**config.mk**
```make
export PLATFORM = asap7
export DESIGN_NAME = click_join_sync
export DESIGN_NICKNAME = d
export VERILOG_FILES = /design/src/rtl/click_join_sync.sv
export SDC_FILE = /design/constraint.sdc
export NUM_CORES = 1
export LEC_CHECK = 0
export ABC_AREA = 1
export BUFFER_PORTS_ARGS = -buffer_cell BUFx4_ASAP7_75t_R
export CORE_AREA = 1.2 1.2 9 9.2
export CORNER = WC
export CTS_CLUSTER_SIZE = 25
export DETAILED_ROUTE_END_ITERATION = 7
export DIE_AREA = 0 0 10.2 10.4
export MAX_ROUTING_LAYER = M5
export PLACE_DENSITY = 0.8
export SETUP_SLACK_MARGIN = 30.0
export SLEW_MARGIN = 20
export SYNTH_ARGS = -nofsm -noshare
export SYNTH_HDL_FRONTEND = slang
export SYNTH_SLANG_ARGS = --single-unit
```
**constraint.sdc**
```tcl
# times in ps, capacitances in fF
create_clock -name clk -period 420 [get_ports clk]
set_input_delay 84 -clock clk [delete_from_list [all_inputs] [get_ports clk]]
set_output_delay 84 -clock clk [all_outputs]
set_load 1 [all_outputs]
```
**src/rtl/click_join_sync.sv**
```systemverilog
// rtl/click_join_sync.sv - clocked 2-phase click join of channels A and B into one output token
module click_join_sync #(
    parameter int   DATA_WIDTH  = 8,
    parameter logic PHASE_INIT  = 1'b0,
    parameter int   SYNC_STAGES = 2,
    parameter int   COUNT_WIDTH = 16
) (
    input  logic                    clk,
    input  logic                    rst,
    input  logic                    inA_req,
    input  logic [DATA_WIDTH-1:0]   inA_data,
    output logic                    inA_ack,
    input  logic                    inB_req,
    input  logic [DATA_WIDTH-1:0]   inB_data,
    output logic                    inB_ack,
    output logic                    out_req,
    output logic [2*DATA_WIDTH-1:0] out_data,
    input  logic                    out_ack,
    output logic [COUNT_WIDTH-1:0]  join_count
);

    typedef enum logic {
        IDLE = 1'b0,
        SEND = 1'b1
    } state_t;

    localparam logic [SYNC_STAGES-1:0] SYNC_INIT = {SYNC_STAGES{PHASE_INIT}};

    state_t                  state_q, state_d;
    logic [SYNC_STAGES-1:0]  sync_a_q, sync_a_d;
    logic [SYNC_STAGES-1:0]  sync_b_q, sync_b_d;
    logic [SYNC_STAGES-1:0]  sync_o_q, sync_o_d;
    logic                    ack_a_q, ack_a_d;
    logic                    ack_b_q, ack_b_d;
    logic                    out_req_q, out_req_d;
    logic [2*DATA_WIDTH-1:0] out_data_q, out_data_d;
    logic [COUNT_WIDTH-1:0]  count_q, count_d;

    logic a_pending, b_pending, out_done;

    // Only the last stage of each synchronizer is ever looked at by control logic.
    assign a_pending = sync_a_q[SYNC_STAGES-1] != ack_a_q;
    assign b_pending = sync_b_q[SYNC_STAGES-1] != ack_b_q;
    assign out_done  = sync_o_q[SYNC_STAGES-1] == out_req_q;

    always_comb begin
        state_d    = state_q;
        sync_a_d   = {sync_a_q[SYNC_STAGES-2:0], inA_req};
        sync_b_d   = {sync_b_q[SYNC_STAGES-2:0], inB_req};
        sync_o_d   = {sync_o_q[SYNC_STAGES-2:0], out_ack};
        ack_a_d    = ack_a_q;
        ack_b_d    = ack_b_q;
        out_req_d  = out_req_q;
        out_data_d = out_data_q;
        count_d    = count_q;
        case (state_q)
            IDLE: begin
                if (a_pending && b_pending) begin
                    out_data_d = {inB_data, inA_data};
                    out_req_d  = ~out_req_q;
                    state_d    = SEND;
                end
            end
            SEND: begin
                // Both inputs are released on the same edge once downstream consumed the token.
                if (out_done) begin
                    ack_a_d = ~ack_a_q;
                    ack_b_d = ~ack_b_q;
                    count_d = count_q + COUNT_WIDTH'(1);
                    state_d = IDLE;
                end
            end
            default: state_d = IDLE;
        endcase
    end

    always_ff @(posedge clk) begin
        if (rst) begin
            state_q    <= IDLE;
            sync_a_q   <= SYNC_INIT;
            sync_b_q   <= SYNC_INIT;
            sync_o_q   <= SYNC_INIT;
            ack_a_q    <= PHASE_INIT;
            ack_b_q    <= PHASE_INIT;
            out_req_q  <= PHASE_INIT;
            out_data_q <= '0;
            count_q    <= '0;
        end else begin
            state_q    <= state_d;
            sync_a_q   <= sync_a_d;
            sync_b_q   <= sync_b_d;
            sync_o_q   <= sync_o_d;
            ack_a_q    <= ack_a_d;
            ack_b_q    <= ack_b_d;
            out_req_q  <= out_req_d;
            out_data_q <= out_data_d;
            count_q    <= count_d;
        end
    end

    assign inA_ack    = ack_a_q;
    assign inB_ack    = ack_b_q;
    assign out_req    = out_req_q;
    assign out_data   = out_data_q;
    assign join_count = count_q;

endmodule

```
==> Yosys cells after proc, flatten, opt, wreduce, memory -nomap -nowiden <==
Index checks and enable logic that the tools add are counted.
{ "totals": {"output_inout_bits": 35, "ff_bits": 42, "wordCells": 23, "input_bits": 21} }
{ "op_classes": {"n_eq_ne": 3, "bitwise": 4, "addsub": 1, "reduce_logical": 3, "muxes": 3} }
{ "op_table": {"columns": ["cell", "count"], "rows": [
  ["adder 16 x 1 -> 16 bit (second input constant)", 1],
  ["inverter 1 bit", 4],
  ["AND reduction 2 bit", 2],
  ["two-way mux 1 bit", 2],
  ["!= test 1 bit", 2],
  ["one-hot mux 1 bit (2 select lines)", 1],
  ["equality test 1 bit", 1],
  ["logical AND 1 bit", 1]
]} }

==> Depth between registers and ports, before layout <==
{ "logic_depth": {"depth_word": 4, "mapped_depth": 8} }

==> Least setup slack after synthesis <==
No wires, ideal clock.
{ "synth_timing": {"path_type": "register to register", "start": "reg count_q[1], in the netlist join_count[1]", "end": "reg count_q[11], in the netlist join_count[11]", "t_required_ps": 390.0, "setup_ps": 30.0, "t_arrival_ps": 315.4, "path_stages_with_launch": 8, "path_slack_ps": 74.7, "path_cell_list": "DFFHQNx1 -> NOR2x2 -> NAND2x1 -> NOR2x2 -> AND2x2 -> NAND2x2 -> AND2x2 -> NOR2x2"} }
{ "synth_between": {"elab_chain_cells": 1} }
{ "synth_lines": {"columns": ["item", "line_no", "rtl"], "rows": [
  ["start, declared", "37", "logic [COUNT_WIDTH-1:0] count_q, count_d;"],
  ["start signal, assigned", "97", "count_q <= count_d;"],
  ["adder 16 x 1 -> 16 bit", "69", "count_d = count_q + COUNT_WIDTH'(1);"]
]} }
No other way between the ends.
A chain may end at the register's enable or synchronous reset.

==> Final worst setup path <==
Same ends and word-level chain as after synthesis.

==> results.sh <==
export IMPL_critical_path_class="flop to flop"
export IMPL_fp_dieW_um=10.2
export IMPL_rsz_0062_raised_after_global_routing="no"
export IMPL_outcome="completed"
export IMPL_layout_drive_gt1_share=0.344
export IMPL_synthesis_area_sq_um=29.1
export IMPL_yosys_warnings=1
export IMPL_die_area_sq_um=106
export IMPL_totalPowerFinal_mw=0.157
export IMPL_grt_total_usage=0.0749
export IMPL_tightestPinTransition_ps=127
export IMPL_mostFrequentLayoutCells="55 x BUFx4_ASAP7_75t_R, 45 x NAND2x1_ASAP7_75t_R, 43 x INVx1_ASAP7_75t_R"
export IMPL_depth_of_the_worst_register_to_register_path=7
export IMPL_grt_first_pass_wirelength_um=791
export IMPL_cp_start_kind="flop"
export IMPL_htree_num_levels=2
export IMPL_core_sq_um=60.5
export IMPL_globalRoute_totalOverflow=0
export IMPL_dp_cells=338
export IMPL_drt_pass1_iterations=2
export IMPL_gp_congestion=0.555
export IMPL_timing_critical_path_arrival_ps=431
export IMPL_timing_final_setup_violations=0
export IMPL_fin_nets=314
export IMPL_floorplan_io_pins=56
export IMPL_ys_ff_latch=42
export IMPL_finalWorstPathRequiredPeriod_ps=373
export IMPL_diodes=0
export IMPL_vdd_drop_max_v=0.00138
export IMPL_cts_buffers=5
export IMPL_synth_top_area_cell="DFFHQNx1_ASAP7_75t_R"
export IMPL_cts_root_buffer="BUFx2_ASAP7_75t_R"
export IMPL_post_dp_hpwl_um=375
export IMPL_cts_reportedPaths_clkPinSlew_ps=57
export IMPL_crit_path_max_fanout=8
export IMPL_power_density_mw_per_mm2=4250
export IMPL_clk_insertion_delay_late_ps=80
export IMPL_netlist_instances=230
export IMPL_via_count_of_the_first_global_routing_pass=1827
export IMPL_timing_critical_path_required_ps=478
export IMPL_timing_final_crit_share=0.889
export IMPL_stdcell_area_sq_um=37.0
export IMPL_totalWireLength_um=481
export IMPL_final_common_cell="BUFx4_ASAP7_75t_R"
export IMPL_avgRoutedWirePerCell_um=1.37
export IMPL_grt_max_degree=17
export IMPL_syn_area_per_cell_sq_um=0.126
export IMPL_cts_sinks=42
export IMPL_layout_area_overhead_vs_synth_pct=27.3
export IMPL_fin_skew_ps=7.51
export IMPL_timing_hold_violations_final=0
export IMPL_tritoncts_clock_tree="built"
export IMPL_clk_path_buf_depth=2
export IMPL_start_util=0.481
export IMPL_placedInstanceArea_sq_um=35.8
export IMPL_critical_path_s_largest_stage_delay_ps=112
export IMPL_tns_ps=0
export IMPL_final_non_filler_cell_total=352
export IMPL_highest_achievable_clock_rate_mhz=2680
export IMPL_asr_flop_ratio_synth=0
export IMPL_path_common_cell="NOR2x2_ASAP7_75t_R"
export IMPL_chipHeight_um=10.4
export IMPL_ys_flop_type="DFFHQNx1_ASAP7_75t_R"
export IMPL_avgViaCountPerCell=5.50
export IMPL_port_buffers=55
export IMPL_worst_hold_slack_ps=37.4
export IMPL_total_of_hold_buffers_inserted_after_clock_tree_synthesis=0
export IMPL_yosysTopAreaCellShare=0.421
export IMPL_drt_initial_drc_count=27
export IMPL_synth_sequential_area_ratio=0.421
export IMPL_cell_chain_of_the_critical_path="NOR2x2 -> NAND2x1 -> NOR2x2 -> AND2x2 -> NAND2x2 -> AND2x2 -> NOR2x2"
export IMPL_synth_lib_cells_used_distinct=27
export IMPL_dr_total_vias=1937
export IMPL_route_antenna_remaining_nets=0
export IMPL_cell_with_the_largest_stage_delay_on_the_worst_path="DFFHQNx1_ASAP7_75t_R"
export IMPL_p_leak_nw=543
export IMPL_setup_worst_path_end_class="flop"
export IMPL_std_cell_rows=29
export IMPL_count_of_unresolved_drc_violations_after_routing=0
export IMPL_whs_path_depth=2
export IMPL_dpl_worst_slack_ps=45.6
export IMPL_synth_fp_nets=251
export IMPL_final_util=0.612
export IMPL_setup_ws_ps=46.8
export IMPL_slew_viol_final=0
export IMPL_maxCapViolCount=0
export IMPL_timing_hold_worst_class="primary input to flop"
export IMPL_slew_headroom=0.603
export IMPL_synthTopCellsByArea="DFFHQNx1_ASAP7_75t_R 42%, NAND2x1_ASAP7_75t_R 14%, AOI21x1_ASAP7_75t_R 8.8%, INVx1_ASAP7_75t_R 6.5%, NOR2x1_ASAP7_75t_R 4.8%"
[synthesized netlist by cell type (2+ instances only)]
| cell | n |
|---|---|
| NAND2x1_ASAP7_75t_R | 45 |
| INVx1_ASAP7_75t_R | 43 |
| DFFHQNx1_ASAP7_75t_R | 42 |
| AOI21x1_ASAP7_75t_R | 22 |
| NOR2x1_ASAP7_75t_R | 16 |
| OA21x2_ASAP7_75t_R | 9 |
| AND3x1_ASAP7_75t_R | 7 |
| OAI21x1_ASAP7_75t_R | 7 |
| AND2x2_ASAP7_75t_R | 6 |
| BUFx2_ASAP7_75t_R | 5 |
| NOR2x2_ASAP7_75t_R | 5 |
| AO21x1_ASAP7_75t_R | 4 |
| NAND3x1_ASAP7_75t_R | 4 |
| XOR2x2_ASAP7_75t_R | 2 |
[routing by layer]
| metal | up-vias | track usage | wire length, um |
|---|---|---|---|
| M1 | 822 | - | - |
| M5 | 0 | 0.0296 | 29 |
| M4 | 36 | 0.0231 | 43 |
| M7 | - | - | 0 |
| M2 | 986 | 0.137 | 198 |
| M6 | 0 | - | 0 |
| M3 | 93 | 0.0964 | 210 |
[flip-flops by register name, summed over array words and instances, names as in the netlist, 2 cells and up]
| register | count |
|---|---|
| sync_a_q | 2 |
| sync_b_q | 2 |
| join_count | 16 |
| sync_o_q | 2 |
| out_data | 16 |
[where the power goes]
part           leakage (nW)  switching (mW)  internal, mW  total, mW
Clock                  11.8          0.0283        0.0225     0.0508
Combinational           424         0.00555       0.00631     0.0123
Sequential              107        0.000461        0.0936     0.0942
[area by class of cell]
class / count / area [sq um]
Fill cell: 346 / 23.5
Sequential cell: 42 / 12.2
Clock buffer: 8 / 0.758
Tap cell: 58 / 1.69
Timing Repair Buffer: 64 / 6.34
Inverter: 46 / 2.17
Multi-Input combinational cell: 134 / 13.8
[worst max-delay path: cells and delay by family, from the launching register on]
family / cells / cell delay (ps)
and+or+nand+nor: 7 / 238
DFF: 1 / 112
[cells by family after synthesis]
group / synth area share
AO/OA/AOI/OAI: 0.177
AND/OR/NAND/NOR: 0.281
XOR/XNOR: 0.0165
buffers and inverters: 0.104
flip-flops: 0.421
[path summary, 6_finish.rpt]
check | from | endpoint | slack (ps)
max | join_count[1]$_SDFFE_PP0P_ | join_count[11]$_SDFFE_PP0P_ | 47
max reg2reg | join_count[1]$_SDFFE_PP0P_ | join_count[11]$_SDFFE_PP0P_ | 47
min | out_ack | sync_o_q[0]$_SDFF_PP0_ | 37
min reg2reg | sync_b_q[0]$_SDFF_PP0_ | sync_b_q[1]$_SDFF_PP0_ | 64
[repair_timing]
| action | CTS | global route |
|---|---|---|
| setup buffers | 0 | 6 |
| gates resized for setup | 0 | 1 |
| setup endpoints to repair | 0 | 12 |
Power figures use the tool's default switching activity.
